===== src/rtl/debug_pkg.sv =====
// Shared types and codes for the multi-hart debug controller.
package debug_pkg;

    typedef enum logic [2:0] {
        ST_RUN,
        ST_HALTING,
        ST_HALTED,
        ST_ABSTRACT,
        ST_STEP
    } hart_state_e;

    localparam logic [2:0] CAUSE_NONE      = 3'd0;
    localparam logic [2:0] CAUSE_EBREAK    = 3'd1;
    localparam logic [2:0] CAUSE_HALTREQ   = 3'd3;
    localparam logic [2:0] CAUSE_STEP      = 3'd4;
    localparam logic [2:0] CAUSE_RESETHALT = 3'd5;

    localparam logic [2:0] CMDERR_NONE       = 3'd0;
    localparam logic [2:0] CMDERR_NOTSUP     = 3'd2;
    localparam logic [2:0] CMDERR_EXCEPTION  = 3'd3;
    localparam logic [2:0] CMDERR_HALTRESUME = 3'd4;

endpackage


===== src/rtl/d_ctl_mh_if.sv =====
// Abstract-command bus between the debug module, this controller and the harts.
interface d_ctl_mh_if #(
    parameter int NUM_HARTS = 1,
    parameter int HART_W    = 3
);
    logic                 abs_exec;
    logic [HART_W-1:0]    abs_hart;
    logic [NUM_HARTS-1:0] abs_start;
    logic [NUM_HARTS-1:0] abs_done_in;
    logic [NUM_HARTS-1:0] abs_fault;
    logic                 abs_done;
    logic [2:0]           abs_cmderr;

    modport slave (
        input  abs_exec, abs_hart, abs_done_in, abs_fault,
        output abs_start, abs_done, abs_cmderr
    );

    modport master (
        output abs_exec, abs_hart, abs_done_in, abs_fault,
        input  abs_start, abs_done, abs_cmderr
    );
endinterface


===== src/rtl/d_hart_fsm.sv =====
// Debug-mode state machine for one hart: halt, resume, single-step and abstract-command occupancy.
module d_hart_fsm
    import debug_pkg::*;
(
    input  logic       clk,
    input  logic       rst,
    input  logic       resethalt_req,
    input  logic       halt_req,
    input  logic       resume_req,
    input  logic       ebreak,
    input  logic       step_en,
    input  logic       retire,
    input  logic       quiesced,
    input  logic       exec_sel,
    input  logic       done_in,
    input  logic       fault_in,
    output logic       debug,
    output logic       halted,
    output logic       idle,
    output logic       resume_ack,
    output logic [2:0] cause,
    output logic       cause_we,
    output logic       abs_start,
    output logic       fin,
    output logic       fin_fault
);

    hart_state_e state, state_nxt;
    logic [2:0]  cause_nxt, halt_cause;
    logic        cause_we_nxt, resume_ack_nxt, abs_start_nxt;
    logic        rst_seen, rh_q;

    // rh_q keeps the last resethalt_req seen on a clock edge, so the value
    // sampled during reset is still available in the first cycle after release.
    always_ff @(posedge clk) begin
        rh_q <= resethalt_req;
    end

    always_ff @(posedge clk or posedge rst) begin
        if (rst) begin
            state      <= ST_RUN;
            cause      <= CAUSE_NONE;
            cause_we   <= 1'b0;
            resume_ack <= 1'b0;
            abs_start  <= 1'b0;
            rst_seen   <= 1'b1;
        end else begin
            state      <= state_nxt;
            cause      <= cause_nxt;
            cause_we   <= cause_we_nxt;
            resume_ack <= resume_ack_nxt;
            abs_start  <= abs_start_nxt;
            rst_seen   <= 1'b0;
        end
    end

    always_comb begin
        state_nxt      = state;
        cause_nxt      = cause;
        cause_we_nxt   = 1'b0;
        resume_ack_nxt = 1'b0;
        abs_start_nxt  = 1'b0;
        halt_cause     = CAUSE_NONE;
        case (state)
            ST_RUN, ST_STEP: begin
                if (state == ST_RUN && rst_seen && rh_q) halt_cause = CAUSE_RESETHALT;
                else if (ebreak)                         halt_cause = CAUSE_EBREAK;
                else if (halt_req)                       halt_cause = CAUSE_HALTREQ;
                else if (state == ST_STEP && retire)     halt_cause = CAUSE_STEP;
            end
            ST_HALTING: begin
                if (quiesced) state_nxt = ST_HALTED;
            end
            ST_HALTED: begin
                if (exec_sel) begin
                    state_nxt     = ST_ABSTRACT;
                    abs_start_nxt = 1'b1;
                end else if (resume_req && !halt_req) begin
                    resume_ack_nxt = 1'b1;
                    state_nxt      = step_en ? ST_STEP : ST_RUN;
                end
            end
            ST_ABSTRACT: begin
                if (done_in) state_nxt = ST_HALTED;
            end
            default: state_nxt = ST_RUN;
        endcase
        if (halt_cause != CAUSE_NONE) begin
            state_nxt    = ST_HALTING;
            cause_nxt    = halt_cause;
            cause_we_nxt = 1'b1;
        end
    end

    // A reset-halt hart is already frozen while reset is held.
    assign debug     = (state == ST_HALTING) || (state == ST_HALTED) || (state == ST_ABSTRACT)
                       || (rst_seen && rh_q);
    assign halted    = (state == ST_HALTED) || (state == ST_ABSTRACT);
    assign idle      = (state == ST_HALTED);
    assign fin       = (state == ST_ABSTRACT) && done_in;
    assign fin_fault = fin && fault_in;

endmodule


===== src/rtl/d_ctl_mh.sv =====
// Multi-hart debug controller: per-hart debug FSMs plus abstract-command dispatch and completion.
module d_ctl_mh
    import debug_pkg::*;
#(
    parameter int NUM_HARTS = 1,
    parameter int HART_W    = 3
) (
    input  logic                   clk,
    input  logic                   rst,
    input  logic [NUM_HARTS-1:0]   halt_req,
    input  logic [NUM_HARTS-1:0]   resume_req,
    input  logic [NUM_HARTS-1:0]   resethalt_req,
    input  logic [NUM_HARTS-1:0]   ebreak,
    input  logic [NUM_HARTS-1:0]   step_en,
    input  logic [NUM_HARTS-1:0]   retire,
    input  logic [NUM_HARTS-1:0]   quiesced,
    output logic [NUM_HARTS-1:0]   debug,
    output logic [NUM_HARTS-1:0]   halted,
    output logic [NUM_HARTS-1:0]   resume_ack,
    output logic [3*NUM_HARTS-1:0] cause,
    output logic [NUM_HARTS-1:0]   cause_we,
    d_ctl_mh_if.slave              abs
);

    logic [NUM_HARTS-1:0] idle, exec_sel, fin, fin_fault, start;
    logic                 hart_ok, done_nxt;
    logic [2:0]           cmderr_nxt;

    for (genvar g = 0; g < NUM_HARTS; g++) begin : g_hart
        d_hart_fsm u_fsm (
            .clk           (clk),
            .rst           (rst),
            .resethalt_req (resethalt_req[g]),
            .halt_req      (halt_req[g]),
            .resume_req    (resume_req[g]),
            .ebreak        (ebreak[g]),
            .step_en       (step_en[g]),
            .retire        (retire[g]),
            .quiesced      (quiesced[g]),
            .exec_sel      (exec_sel[g]),
            .done_in       (abs.abs_done_in[g]),
            .fault_in      (abs.abs_fault[g]),
            .debug         (debug[g]),
            .halted        (halted[g]),
            .idle          (idle[g]),
            .resume_ack    (resume_ack[g]),
            .cause         (cause[3*g +: 3]),
            .cause_we      (cause_we[g]),
            .abs_start     (start[g]),
            .fin           (fin[g]),
            .fin_fault     (fin_fault[g])
        );
    end

    assign abs.abs_start = start;

    // Completion of a running command takes the response slot; a rejected
    // abs_exec arriving in that same cycle is a debug-module protocol error.
    always_comb begin
        exec_sel   = '0;
        done_nxt   = 1'b0;
        cmderr_nxt = CMDERR_NONE;
        hart_ok    = int'(abs.abs_hart) < NUM_HARTS;
        for (int h = 0; h < NUM_HARTS; h++) begin
            if (abs.abs_exec && int'(abs.abs_hart) == h && idle[h]) exec_sel[h] = 1'b1;
        end
        if (|fin) begin
            done_nxt   = 1'b1;
            cmderr_nxt = (|fin_fault) ? CMDERR_EXCEPTION : CMDERR_NONE;
        end else if (abs.abs_exec) begin
            if (!hart_ok) begin
                done_nxt   = 1'b1;
                cmderr_nxt = CMDERR_NOTSUP;
            end else if (exec_sel == '0) begin
                done_nxt   = 1'b1;
                cmderr_nxt = CMDERR_HALTRESUME;
            end
        end
    end

    always_ff @(posedge clk or posedge rst) begin
        if (rst) begin
            abs.abs_done   <= 1'b0;
            abs.abs_cmderr <= CMDERR_NONE;
        end else begin
            abs.abs_done   <= done_nxt;
            abs.abs_cmderr <= cmderr_nxt;
        end
    end

endmodule


===== src/flat_wrapper.sv =====
// flat-port wrapper written by rule: the top's interface ports become plain ports
module d_ctl_mh_flat import debug_pkg::*;
#(
    parameter int NUM_HARTS = 1,
    parameter int HART_W    = 3
)
  (clk, rst, halt_req, resume_req, resethalt_req, ebreak, step_en, retire, quiesced, debug, halted, resume_ack, cause, cause_we, abs_abs_exec, abs_abs_hart, abs_abs_done_in, abs_abs_fault, abs_abs_start, abs_abs_done, abs_abs_cmderr);
  d_ctl_mh_if #(.NUM_HARTS(NUM_HARTS), .HART_W(HART_W)) abs_i ();
  input  logic clk;
  input  logic rst;
  input  logic [NUM_HARTS-1:0] halt_req;
  input  logic [NUM_HARTS-1:0] resume_req;
  input  logic [NUM_HARTS-1:0] resethalt_req;
  input  logic [NUM_HARTS-1:0] ebreak;
  input  logic [NUM_HARTS-1:0] step_en;
  input  logic [NUM_HARTS-1:0] retire;
  input  logic [NUM_HARTS-1:0] quiesced;
  output logic [NUM_HARTS-1:0] debug;
  output logic [NUM_HARTS-1:0] halted;
  output logic [NUM_HARTS-1:0] resume_ack;
  output logic [3*NUM_HARTS-1:0] cause;
  output logic [NUM_HARTS-1:0] cause_we;
  input wire logic [$bits(abs_i.abs_exec)-1:0] abs_abs_exec;
  input wire logic [$bits(abs_i.abs_hart)-1:0] abs_abs_hart;
  input wire logic [$bits(abs_i.abs_done_in)-1:0] abs_abs_done_in;
  input wire logic [$bits(abs_i.abs_fault)-1:0] abs_abs_fault;
  output wire logic [$bits(abs_i.abs_start)-1:0] abs_abs_start;
  output wire logic [$bits(abs_i.abs_done)-1:0] abs_abs_done;
  output wire logic [$bits(abs_i.abs_cmderr)-1:0] abs_abs_cmderr;
  assign abs_i.abs_exec = abs_abs_exec;
  assign abs_i.abs_hart = abs_abs_hart;
  assign abs_i.abs_done_in = abs_abs_done_in;
  assign abs_i.abs_fault = abs_abs_fault;
  assign abs_abs_start = abs_i.abs_start;
  assign abs_abs_done = abs_i.abs_done;
  assign abs_abs_cmderr = abs_i.abs_cmderr;
  d_ctl_mh #(.NUM_HARTS(NUM_HARTS), .HART_W(HART_W)) u_core (.clk(clk), .rst(rst), .halt_req(halt_req), .resume_req(resume_req), .resethalt_req(resethalt_req), .ebreak(ebreak), .step_en(step_en), .retire(retire), .quiesced(quiesced), .debug(debug), .halted(halted), .resume_ack(resume_ack), .cause(cause), .cause_we(cause_we), .abs(abs_i));
endmodule

===== config.mk =====
export PLATFORM = asap7
export DESIGN_NAME = d_ctl_mh_flat
export DESIGN_NICKNAME = d
export VERILOG_FILES = /design/src/rtl/debug_pkg.sv /design/src/rtl/d_ctl_mh_if.sv /design/src/rtl/d_hart_fsm.sv /design/src/rtl/d_ctl_mh.sv /design/src/flat_wrapper.sv
export SDC_FILE = /design/constraint.sdc
export NUM_CORES = 1
export LEC_CHECK = 0
export BUFFER_PORTS_ARGS = -buffer_cell BUFx2_ASAP7_75t_R
export CAP_MARGIN = 15
export CORE_UTILIZATION = 50
export CORNER = BC
export CTS_CLUSTER_SIZE = 40
export DETAILED_ROUTE_END_ITERATION = 10
export PLACE_DENSITY = 0.76
export SYNTH_ARGS = -nofsm -noshare
export SYNTH_HDL_FRONTEND = slang
export SYNTH_SLANG_ARGS = --single-unit

===== constraint.sdc =====
# times in ps, capacitances in fF
create_clock -name clk -period 320 [get_ports clk]
set_input_delay 16 -clock clk [delete_from_list [all_inputs] [get_ports clk]]
set_output_delay 16 -clock clk [all_outputs]
set_load 3 [all_outputs]

===== asap7_excerpts/config.mk =====
# From asap7/config.mk (excerpt)
# A value set with ?= is a default, which the design's own settings replace.
export DONT_USE_CELLS          = *x1p*_ASAP7* *xp*_ASAP7*
export DONT_USE_CELLS          += SDF* ICG*
export IO_PLACER_H             ?= M4
export IO_PLACER_V             ?= M5
export MIN_ROUTING_LAYER       ?= M2
export MIN_CLK_ROUTING_LAYER   ?= M4
export MAX_ROUTING_LAYER       ?= M7

===== asap7_excerpts/tech.lef =====
# From asap7/lef/asap7_tech_1x_201209.lef (excerpt)
LAYER M1
  TYPE ROUTING ;
  DIRECTION VERTICAL ;
  PITCH 0.036 ;
  WIDTH 0.018 ;
END M1
LAYER M2
  TYPE ROUTING ;
  DIRECTION HORIZONTAL ;
  WIDTH 0.018 ;
  PITCH 0.045 0.036 ;
END M2
LAYER M3
  TYPE ROUTING ;
  DIRECTION VERTICAL ;
  PITCH 0.036 ;
  WIDTH 0.018 ;
END M3
LAYER M4
  TYPE ROUTING ;
  DIRECTION HORIZONTAL ;
  PITCH 0.048 ;
  WIDTH 0.024 ;
END M4
LAYER M5
  TYPE ROUTING ;
  DIRECTION VERTICAL ;
  PITCH 0.048 ;
  WIDTH 0.024 ;
END M5
LAYER M6
  TYPE ROUTING ;
  DIRECTION HORIZONTAL ;
  PITCH 0.064 ;
  WIDTH 0.032 ;
END M6
LAYER M7
  TYPE ROUTING ;
  DIRECTION VERTICAL ;
  PITCH 0.064 ;
  WIDTH 0.032 ;
  TYPE ROUTING ;
  DIRECTION VERTICAL ;
END M7
# From asap7/lef/asap7sc7p5t_28_R_1x_220121a.lef (excerpt)
SITE asap7sc7p5t
  CLASS CORE ;
  SIZE 0.054 BY 0.270 ;
END asap7sc7p5t

===== asap7_excerpts/setRC.tcl =====
# From asap7/setRC.tcl (excerpt)
# Resistance in kohm and capacitance in fF, per um of wire. Final timing uses extracted values instead.
set_layer_rc -layer M2 -resistance 4.62311E-02 -capacitance 1.84542E-01
set_layer_rc -layer M3 -resistance 3.63251E-02 -capacitance 1.53955E-01
set_layer_rc -layer M4 -resistance 2.03083E-02 -capacitance 1.89434E-01
set_layer_rc -layer M5 -resistance 1.93005E-02 -capacitance 1.71593E-01
set_layer_rc -layer M6 -resistance 1.18619E-02 -capacitance 1.76146E-01
set_layer_rc -layer M7 -resistance 1.25311E-02 -capacitance 1.47030E-01
set_wire_rc -signal -resistance 3.23151E-02 -capacitance 1.73323E-01
set_wire_rc -clock -resistance 5.13971E-02 -capacitance 1.44549E-01

===== asap7_excerpts/cells.lib =====
/* Parts of the Liberty data used for synthesis and timing (excerpt, values as in the source). It
   holds, for a selection of cell families, the type with the most instances after synthesis (run
   1). Some cells of the worst setup path after layout (run 1) are included. Some of that path's
   arcs have their delay table, with only the index points near the path's slews and loads. The
   other tables are samples, cut to their first index points. Units and nominal conditions, the same
   in each file, are given once. Everything else is left out. */
/* asap7/lib/NLDM/asap7sc7p5t_AO_RVT_FF_nldm_211120.lib.gz */
library (asap7sc7p5t_AO_RVT_FF_nldm_211120) {
  delay_model : table_lookup;
  capacitive_load_unit (1,ff);
  leakage_power_unit : "1pW";
  time_unit : "1ps";
  voltage_unit : "1V";
  nom_temperature : 0;
  nom_voltage : 0.77;
  operating_conditions (PVT_0P77V_0C) {
    process : 1;
    temperature : 0;
    voltage : 0.77;
  }
  lu_table_template (delay_template_7x7_x1) {
    variable_1 : input_net_transition;
    variable_2 : total_output_net_capacitance;
  }
  cell (AO21x1_ASAP7_75t_R) {
    area : 0.08748;
    leakage_power () {
      value : 82.0151;
    }
    pin (Y) {
      direction : output;
      function : "(A1 * A2) + (B)";
      timing () {
        related_pin : "A2";
        timing_sense : positive_unate;
        timing_type : combinational;
        cell_rise (delay_template_7x7_x1) {
          index_1 ("20, 40");
          index_2 ("0.72, 1.44");
          values ( \
            "15.9433, 18.2661", \
            "18.6427, 20.9522" \
          );
        }
      }
    }
    pin (A1) {
      direction : input;
      capacitance : 0.620008;
      rise_capacitance : 0.620008;
      fall_capacitance : 0.611597;
    }
    pin (A2) {
      direction : input;
      capacitance : 0.634173;
      rise_capacitance : 0.634173;
      fall_capacitance : 0.634001;
    }
    pin (B) {
      direction : input;
      capacitance : 0.634463;
      rise_capacitance : 0.626818;
      fall_capacitance : 0.634463;
    }
  }
}
/* asap7/lib/NLDM/asap7sc7p5t_INVBUF_RVT_FF_nldm_220122.lib.gz */
library (asap7sc7p5t_INVBUF_RVT_FF_nldm_211120) {
  lu_table_template (delay_template_7x7_x1) {
    variable_1 : input_net_transition;
    variable_2 : total_output_net_capacitance;
  }
  cell (BUFx2_ASAP7_75t_R) {
    area : 0.0729;
    pin (Y) {
      direction : output;
      function : "A";
      timing () {
        related_pin : "A";
        timing_sense : positive_unate;
        timing_type : combinational;
        cell_rise (delay_template_7x7_x1) {
          index_1 ("5, 10");
          index_2 ("2.88, 5.76");
          values ( \
            "15.1458, 19.2469", \
            "16.6819, 20.7855" \
          );
        }
      }
    }
    pin (A) {
      direction : input;
      capacitance : 0.577042;
      rise_capacitance : 0.577042;
      fall_capacitance : 0.576706;
    }
  }
  cell (INVx1_ASAP7_75t_R) {
    area : 0.04374;
    leakage_power () {
      value : 32.6162;
    }
    pin (Y) {
      direction : output;
      function : "!A";
    }
    pin (A) {
      direction : input;
      capacitance : 0.683716;
      rise_capacitance : 0.683678;
      fall_capacitance : 0.683716;
    }
  }
}
/* asap7/lib/NLDM/asap7sc7p5t_SIMPLE_RVT_FF_nldm_211120.lib.gz */
library (asap7sc7p5t_SIMPLE_RVT_FF_nldm_250407) {
  lu_table_template (delay_template_7x7) {
    variable_1 : input_net_transition;
    variable_2 : total_output_net_capacitance;
  }
  cell (NAND2x2_ASAP7_75t_R) {
    area : 0.1458;
    pin (Y) {
      direction : output;
      function : "(!A) + (!B)";
      timing () {
        related_pin : "B";
        timing_sense : negative_unate;
        timing_type : combinational;
        cell_rise (delay_template_7x7) {
          index_1 ("40, 80");
          index_2 ("2.88, 5.76, 11.52, 23.04");
          values ( \
            "17.103, 22.9483, 32.1045, 47.5638", \
            "23.1983, 30.8732, 42.9056, 61.3501" \
          );
        }
      }
    }
    pin (A) {
      direction : input;
      capacitance : 2.09909;
      rise_capacitance : 2.09909;
      fall_capacitance : 2.03619;
    }
    pin (B) {
      direction : input;
      capacitance : 2.22176;
      rise_capacitance : 2.21795;
      fall_capacitance : 2.22176;
    }
  }
}
/* asap7/lib/NLDM/asap7sc7p5t_SEQ_RVT_FF_nldm_220123.lib */
library (asap7sc7p5t_SEQ_RVT_FF_nldm_220123) {
  lu_table_template (delay_template_7x7) {
    variable_1 : input_net_transition;
    variable_2 : total_output_net_capacitance;
  }
  power_lut_template (passive_power_template_7x1) {
    variable_1 : input_transition_time;
  }
  cell (DFFASRHQNx1_ASAP7_75t_R) {
    area : 0.37908;
    leakage_power () {
      value : 190.671;
    }
    pin (QN) {
      direction : output;
      function : "IQN";
      timing () {
        related_pin : "CLK";
        timing_sense : non_unate;
        timing_type : rising_edge;
        cell_fall (delay_template_7x7) {
          index_1 ("10, 20, 40");
          index_2 ("5.76, 11.52, 23.04");
          values ( \
            "57.9249, 73.4601, 101.169", \
            "60.73, 76.2625, 103.966", \
            "64.8754, 80.4174, 108.155" \
          );
        }
      }
    }
    pin (CLK) {
      direction : input;
      capacitance : 0.503152;
      rise_capacitance : 0.503152;
      fall_capacitance : 0.502958;
      internal_power () {
        when : "(!D * !RESETN * !SETN * !QN)";
        rise_power (passive_power_template_7x1) {
          index_1 ("5, 10, 20");
          values ( \
            "0.3345, 0.32966, 0.324972" \
          );
        }
      }
    }
    pin (D) {
      direction : input;
      capacitance : 0.623429;
      rise_capacitance : 0.623429;
      fall_capacitance : 0.620511;
    }
    pin (RESETN) {
      direction : input;
      capacitance : 0.802909;
      rise_capacitance : 0.802909;
      fall_capacitance : 0.800303;
    }
    pin (SETN) {
      direction : input;
      capacitance : 1.16446;
      rise_capacitance : 1.16211;
      fall_capacitance : 1.16446;
    }
    ff (IQN,IQNN) {
      clear : "!SETN";
      clocked_on : "CLK";
      next_state : "!D";
      preset : "!RESETN";
    }
  }
}

Cells and area after synthesis (run 1), for the excerpt's cell types
- instances and area (cell type ; number ; area (µm²)):
    INVx1 ; 17 ; 0.744
    DFFASRHQNx1 ; 14 ; 5.307
    AO21x1 ; 5 ; 0.437
    NAND2x2 ; 1 ; 0.146
    other types (22) ; 38 ; 3.893
    total ; 75 ; 10.527

Cell delays on the worst setup path of the routed design (run 1)
Extracted parasitics: loads include the wires, and delays are computed at the effective capacitance, not at the whole load.
- kind: register -> output
- clock arrival at the launching flip-flop: 30.7 ps
- arc by arc (cell type ; arc ; transitions ; input wire delay (ps) ; input transition (ps) ; fanout ; load capacitance (fF) ; cell delay (ps)):
    DFFASRHQNx1 ; CLK->QN ; rise->fall ; 0.0 ; 18.1 ; 6 ; 7.05 ; 63.0
    NAND2x2 ; B->Y ; fall->rise ; 1.3 ; 49.2 ; 6 ; 5.82 ; 24.6
    AO21x1 ; A2->Y ; rise->rise ; 0.5 ; 30.2 ; 1 ; 0.62 ; 17.0
    BUFx2 ; A->Y ; rise->rise ; 0.0 ; 7.9 ; 1 ; 3.16 ; 16.3
- data arrival time: 153.7 ps
- data required time: 304.0 ps
- slack: 150.3 ps

==> results.sh, run 1 <==
export IMPL_arrival_ps=154
export IMPL_cts_tree="built"
export IMPL_dr_total_vias=801
export IMPL_power_switching_share=0.397
export IMPL_required_ps=304
export IMPL_p_seq_frac=0.382
export IMPL_drc=0
export IMPL_yosys_top_cells_area="DFFASRHQNx1 (50%), INVx1 (7.1%), AO21x1 (4.2%)"
export IMPL_yosys_area_top_type="DFFASRHQNx1"
export IMPL_start_util=0.537
export IMPL_worstSetupPathType="reg2out"
export IMPL_port_buffers=26
export IMPL_top_regs="u_core.abs.abs_cmderr: 3 flops, u_core.g_hart.u_fsm.cause: 3 flops, u_core.g_hart.u_fsm.state: 3 flops"
export IMPL_seq_area_frac_synth=0.532
export IMPL_fin_skew_ps=1.82
export IMPL_path_cells="NAND2x2, AO21x1, BUFx2"
export IMPL_synth_warnings=1
export IMPL_finalPower_mw=0.259
export IMPL_cts_made_buffers=3
export IMPL_worst_path_buf_inv=1
export IMPL_overflow=0
export IMPL_p_comb_frac=0.473
export IMPL_worstReg2RegEnd="u_core.g_hart[0].u_fsm.state[1]"
export IMPL_pwr_density_cell_nw_per_um2=17700
export IMPL_fmax_ghz=5.89
export IMPL_die_y_um=6.59
export IMPL_clk_root_buffer_cell="BUFx2"
export IMPL_period_needed_ps=170
export IMPL_hp_class="in2async"
export IMPL_rows=16
export IMPL_setup_viol=0
export IMPL_grt_pass1_vias=771
export IMPL_p_int_mw=0.156
export IMPL_dr_pass1_iters=2
export IMPL_grt_first_pass_wirelength_um=310
export IMPL_dieArea_um2=43.4
export IMPL_fp_dieW_um=6.59
export IMPL_ir_worst_vdd_mv=4.94
export IMPL_ctsResizeCount=0
export IMPL_drt_iter0_drc=5
export IMPL_netlist_area_um2=10.5
export IMPL_pin_count=27
export IMPL_avgViaCountPerCell=5.13
export IMPL_clock_path_buffers=2
export IMPL_cp_slowest_stage_delay_ps=63
export IMPL_synthCells=75
export IMPL_post_cts_setup_buffers=0
export IMPL_switching_power_mw=0.103
export IMPL_hold_viol=0
export IMPL_ys_types=26
export IMPL_clk_pin_slew_ps=18
export IMPL_clock_latency_ps=31
export IMPL_rr_startpoint="u_core.g_hart[0].u_fsm.state[2]"
export IMPL_ant_nets=0
export IMPL_syn_to_final_growth_pct=39.2
export IMPL_synth_seq_cells=15
export IMPL_worst_pin_slew_ps=85.0
export IMPL_wl_per_cell_um=1.15
export IMPL_gp_congestion=0.486
export IMPL_crit_slowest_cell="DFFASRHQNx1"
export IMPL_dpl_hpwl_um=151
export IMPL_leakagePower_nw=6.90
export IMPL_synth_top_cell_area_share=0.504
export IMPL_regToRegSetupSlack_ps=159
export IMPL_ff2ff_path_depth=5
export IMPL_syn_avg_cell_area_um2=0.140
export IMPL_tns_ps=0
export IMPL_status="finished clean"
export IMPL_cp_end_kind="primary output"
export IMPL_p_clk_frac=0.145
export IMPL_crit_fanout=6
export IMPL_cts_sinks=15
export IMPL_diodes=0
export IMPL_grt_max_degree=15
export IMPL_htreeDepth=1
export IMPL_max_cap_viol_count=0
export IMPL_drt_wl_total_um=180
export IMPL_startpoint_type="register"
export IMPL_rsz0062_at_grt="no"
export IMPL_drive_above_1_share=0.419
export IMPL_crit_family="flip-flops"
export IMPL_drv_slew=0
export IMPL_core_area_um2=19.6
export IMPL_finalCritPeriodShare=0.530
export IMPL_slew_limit_headroom=0.734
export IMPL_track_usage=0.0576
export IMPL_finalNetCount=140
==> layout make-up <==
cell class | instances | area [um2]
Multi-Input combinational cell | 38 | 3.89
Sequential cell | 15 | 5.60
Inverter | 20 | 0.948
Tie cell | 15 | 0.656
Fill cell | 103 | 4.94
Tap cell | 32 | 0.933
Timing Repair Buffer | 32 | 2.33
Clock buffer | 4 | 0.292
==> per-stage QoR <==
step | hold WS (ps) | area (um2) | instances | setup slack, ps | utilization
after CTS | 0.674 | 14.6 | 155 | 150 | 0.744
final | 0.969 | 14.7 | 156 | 150 | 0.748
after floorplan | 6.80 | 11.1 | 88 | 167 | -
after global placement | 17.7 | 13.9 | 146 | 164 | 0.711
after global routing | 1.17 | 14.7 | 156 | 143 | 0.748
after detailed placement | 17.8 | 13.9 | 146 | 162 | 0.711
==> cells in the mapped netlist, drive strengths merged <==
library cell and number:
INV 20, DFFASRHQN 14, AO21 6, NOR2 6, AND2 4, OR3 4
AND3 3, AO32 3, NAND2 3, AOI21 2, OA211 2, DFFHQN 1
OA21 1, OAI21 1, OR2 1, OR4 1, OR5 1, TIEHI 1
TIELO 1
==> placed cells by master, fill, tap and decap left out, drive strengths merged <==
cell / n
AND2: 4
AND3: 3
AO21: 6
AO32: 3
AOI21: 2
BUF: 36
DFFASRHQN: 14
DFFHQN: 1
INV: 20
NAND2: 3
NOR2: 6
OA21: 1
OA211: 2
OAI21: 1
OR2: 1
OR3: 4
OR4: 1
OR5: 1
TIEHI: 14
TIELO: 1
==> power by group through the flow <==
stage	Combinational, mW	Clock [mW]	Sequential [mW]
6_report	0.123	0.0376	0.0990
5_1_grt	0.129	0.0408	0.100
4_1_cts	0.123	0.0384	0.0991
3_5_place_dp	0.121	0	0.101
3_3_place_gp	0.121	0	0.100
2_1_floorplan	0.0928	0	0.0991
==> what timing repair did <==
item | 4_1_cts | 5_1_grt
setup endpoints to repair | 0 | 0
hold buffers | 5 | 1
hold endpoints to repair | 4 | 1
==> worst max path at each step <==
stage	from	end	slack, ps	cells past startpoint
after global placement	u_core.g_hart[0].u_fsm.state[2]	u_core.g_hart[0].u_fsm.state[1]	164	5
after CTS	u_core.g_hart[0].u_fsm.state[1]	debug	150	3
after floorplan	u_core.g_hart[0].u_fsm.state[2]	u_core.g_hart[0].u_fsm.state[1]	167	5
final	u_core.g_hart[0].u_fsm.state[1]	debug	150	3
after detailed placement	u_core.g_hart[0].u_fsm.state[2]	u_core.g_hart[0].u_fsm.state[1]	162	5
after global routing	u_core.g_hart[0].u_fsm.state[1]	debug	143	3
==> kinds of logic (layout without fill, tap and decap cells) <==
group                  after synthesis  after routing  share of synthesized area
other                                2             15                    0.00831
flip-flops                          15             15                      0.532
AO/OA/AOI/OAI                       15             15                      0.150
AND/OR/NAND/NOR                     23             23                      0.220
buffers and inverters               20             56                     0.0900
==> per-layer routing <==
layer,track usage,wire (um),vias up
M1,-,-,320
M2,0.107,57,403
M3,0.115,88,56
M4,0.0287,19,22
M5,0.0335,14,0
M6,0,0,0
M7,0,0,-
Power figures use the tool's default switching activity.
==> inputs of run 2 (changes only) <==
- CORE_UTILIZATION: 50 -> 45
- PLACE_DENSITY: 0.76 -> 0.72
- clock period: 320 -> 150 ps (I/O delays scaled with it)
==> run 2 against run 1 <==
The run now ends with setup timing unresolved. Final area rose by 14%. Combinational power grew to 3.2 times the previous value. Die area increased by 7.7%. Register-to-register slack got worse by 160 ps. Largest power group unchanged. Total power rose to 2.7 times the previous value. Wire length increased by 17%. Critical path type is now reg2reg. Global-route usage increased by 0.44 points. Flip-flop and latch count is the same. Via count increased by 9.6%. Clock-buffer cell count did not move. Setup slack worse by 150 ps.
==> results.sh, run 2 (synthesis results as in run 1) <==
export IMPL_fmax_ghz=6.48
export IMPL_grt_max_degree=15
export IMPL_finalNetCount=158
export IMPL_drt_iter0_drc=14
export IMPL_ir_worst_vdd_mv=15.8
export IMPL_cp_slowest_stage_delay_ps=45
export IMPL_clock_latency_ps=32
export IMPL_finalCritPeriodShare=1.03
export IMPL_required_ps=172
export IMPL_status="finished, violations left"
export IMPL_grt_first_pass_wirelength_um=352
export IMPL_port_buffers=26
export IMPL_period_needed_ps=154
export IMPL_ant_nets=0
export IMPL_dp_cells=154
export IMPL_layoutNonFillerInstCount=176
export IMPL_dr_total_vias=878
export IMPL_avgViaCountPerCell=4.99
export IMPL_rows=17
export IMPL_max_cap_viol_count=0
export IMPL_clk_root_buffer_cell="BUFx2"
export IMPL_cts_made_buffers=3
export IMPL_leakagePower_nw=8.79
export IMPL_violations="setup timing"
export IMPL_fin_skew_ps=3.05
export IMPL_wl_per_cell_um=1.19
export IMPL_syn_to_final_growth_pct=58.4
export IMPL_worstSetupPathType="reg2reg"
export IMPL_final_cell_mix="BUFx2 (40), INVx1 (17), DFFASRHQNx1 (14), TIEHIx1 (14), BUFx3 (10)"
export IMPL_dr_pass1_iters=3
export IMPL_rsz0062_at_grt="yes"
export IMPL_crit_slowest_cell="DFFASRHQNx1"
export IMPL_clk_pin_slew_ps=21
export IMPL_die_y_um=6.84
export IMPL_pin_count=27
export IMPL_overflow=0
export IMPL_core_area_um2=22.1
export IMPL_crit_top_cell="BUFx6f"
export IMPL_drv_slew=0
export IMPL_cts_tree="built"
export IMPL_setup_viol=3
export IMPL_top_regs="u_core.abs.abs_cmderr: 3 flops, u_core.g_hart.u_fsm.cause: 3 flops, u_core.g_hart.u_fsm.state: 3 flops"
export IMPL_arrival_ps=176
export IMPL_drive_above_1_share=0.500
export IMPL_clock_path_buffers=2
export IMPL_hp_class="in2reg"
export IMPL_fp_dieW_um=6.84
export IMPL_grt_pass1_vias=923
export IMPL_drc=0
export IMPL_dieArea_um2=46.7
export IMPL_track_usage=0.0619
export IMPL_worst_pin_slew_ps=86.6
export IMPL_cts_sinks=15
export IMPL_wl_m2_um=66
export IMPL_gp_congestion=0.473
export IMPL_start_util=0.477
export IMPL_pwr_density_cell_nw_per_um2=42200
export IMPL_wl_m3_um=106
export IMPL_wl_m4_um=20
export IMPL_path_cells="BUFx6f, NAND2x2, BUFx6f, BUFx3, AO21x1, AO32x1, INVx1"
export IMPL_cp_end_kind="register"
export IMPL_slew_limit_headroom=0.729
export IMPL_startpoint_type="register"
export IMPL_crit_fanout=6
export IMPL_htreeDepth=1
export IMPL_drt_wl_total_um=210
export IMPL_dpl_hpwl_um=168
export IMPL_place_ws_ps=-1.27
export IMPL_diodes=0
export IMPL_mostFrequentLayoutCell="BUFx2"
export IMPL_timing_final_ws_setup_ps=-4.35
export IMPL_hold_viol=0
-- run 2: final timing paths --
path | start | endpoint | slack (ps) | cells after the start
max | u_core.g_hart[0].u_fsm.state[1] | u_core.g_hart[0].u_fsm.cause[2] | -4 | 7
min | abs_abs_exec | u_core.abs.abs_done | 1 | 4
max reg2reg | u_core.g_hart[0].u_fsm.state[1] | u_core.g_hart[0].u_fsm.cause[2] | -4 | 7
min reg2reg | u_core.g_hart[0].u_fsm.cause[1] | u_core.g_hart[0].u_fsm.cause[1] | 47 | 2
max in group asynchronous | rst | u_core.g_hart[0].u_fsm.rst_seen | 107 | 3
min in group asynchronous | rst | u_core.g_hart[0].u_fsm.resume_ack | 4 | 3
-- run 2: critical path: cells and delay by family, from the launching register on --
family / cells / cell delay, ps
buffers and inverters: 4 / 51
flip-flops: 1 / 45
AO/OA/AOI/OAI: 2 / 38
AND/OR/NAND/NOR: 1 / 7
-- run 2: metrics by stage --
step | total power [mW] | instance area [um2] | util | TNS, ps | hold slack [ps]
after floorplan | 0.414 | 11.2 | - | -2.54 | -1.70
after detailed placement | 0.525 | 14.7 | 0.668 | -1.87 | 9.29
after CTS | 0.697 | 16.6 | 0.751 | -4.08 | 1.29
after global placement | 0.520 | 14.7 | 0.668 | 0 | 9.21
final | 0.704 | 16.7 | 0.756 | -9.80 | 1.48
after global routing | 0.728 | 16.7 | 0.756 | -25.5 | 1.08
-- run 2: layer usage --
layer	share of wire	up-vias	GRT usage
M3	0.50	52	0.130
M4	0.095	19	0.0210
M1	-	356	-
M7	0	-	0
M5	0.081	0	0.0361
M6	0	0	0
M2	0.31	451	0.117
-- run 2: repair_timing --
action                                 CTS  global route
resized for setup                        1             1
setup endpoints to repair                5             6
pin swaps                                2             1
hold buffers                            12             0
setup buffers                            5             1
endpoints found under the hold margin   21             0
gates cloned                             0             0
-- run 2: where the power goes --
group	leakage, nW	total [mW]	internal, mW	switching, mW
clock	0.359	0.121	0.0718	0.0490
combinational	6.73	0.391	0.210	0.180
sequential	1.71	0.193	0.174	0.0192
-- run 2: area by class of cell --
class,instances,area [um2]
fill,132,5.38
inverter,20,0.962
tie,15,0.656
clock buffer,4,0.452
multi-input combinational,38,4.01
timing repair buffer,50,4.01
sequential,15,5.60
tap,34,0.991
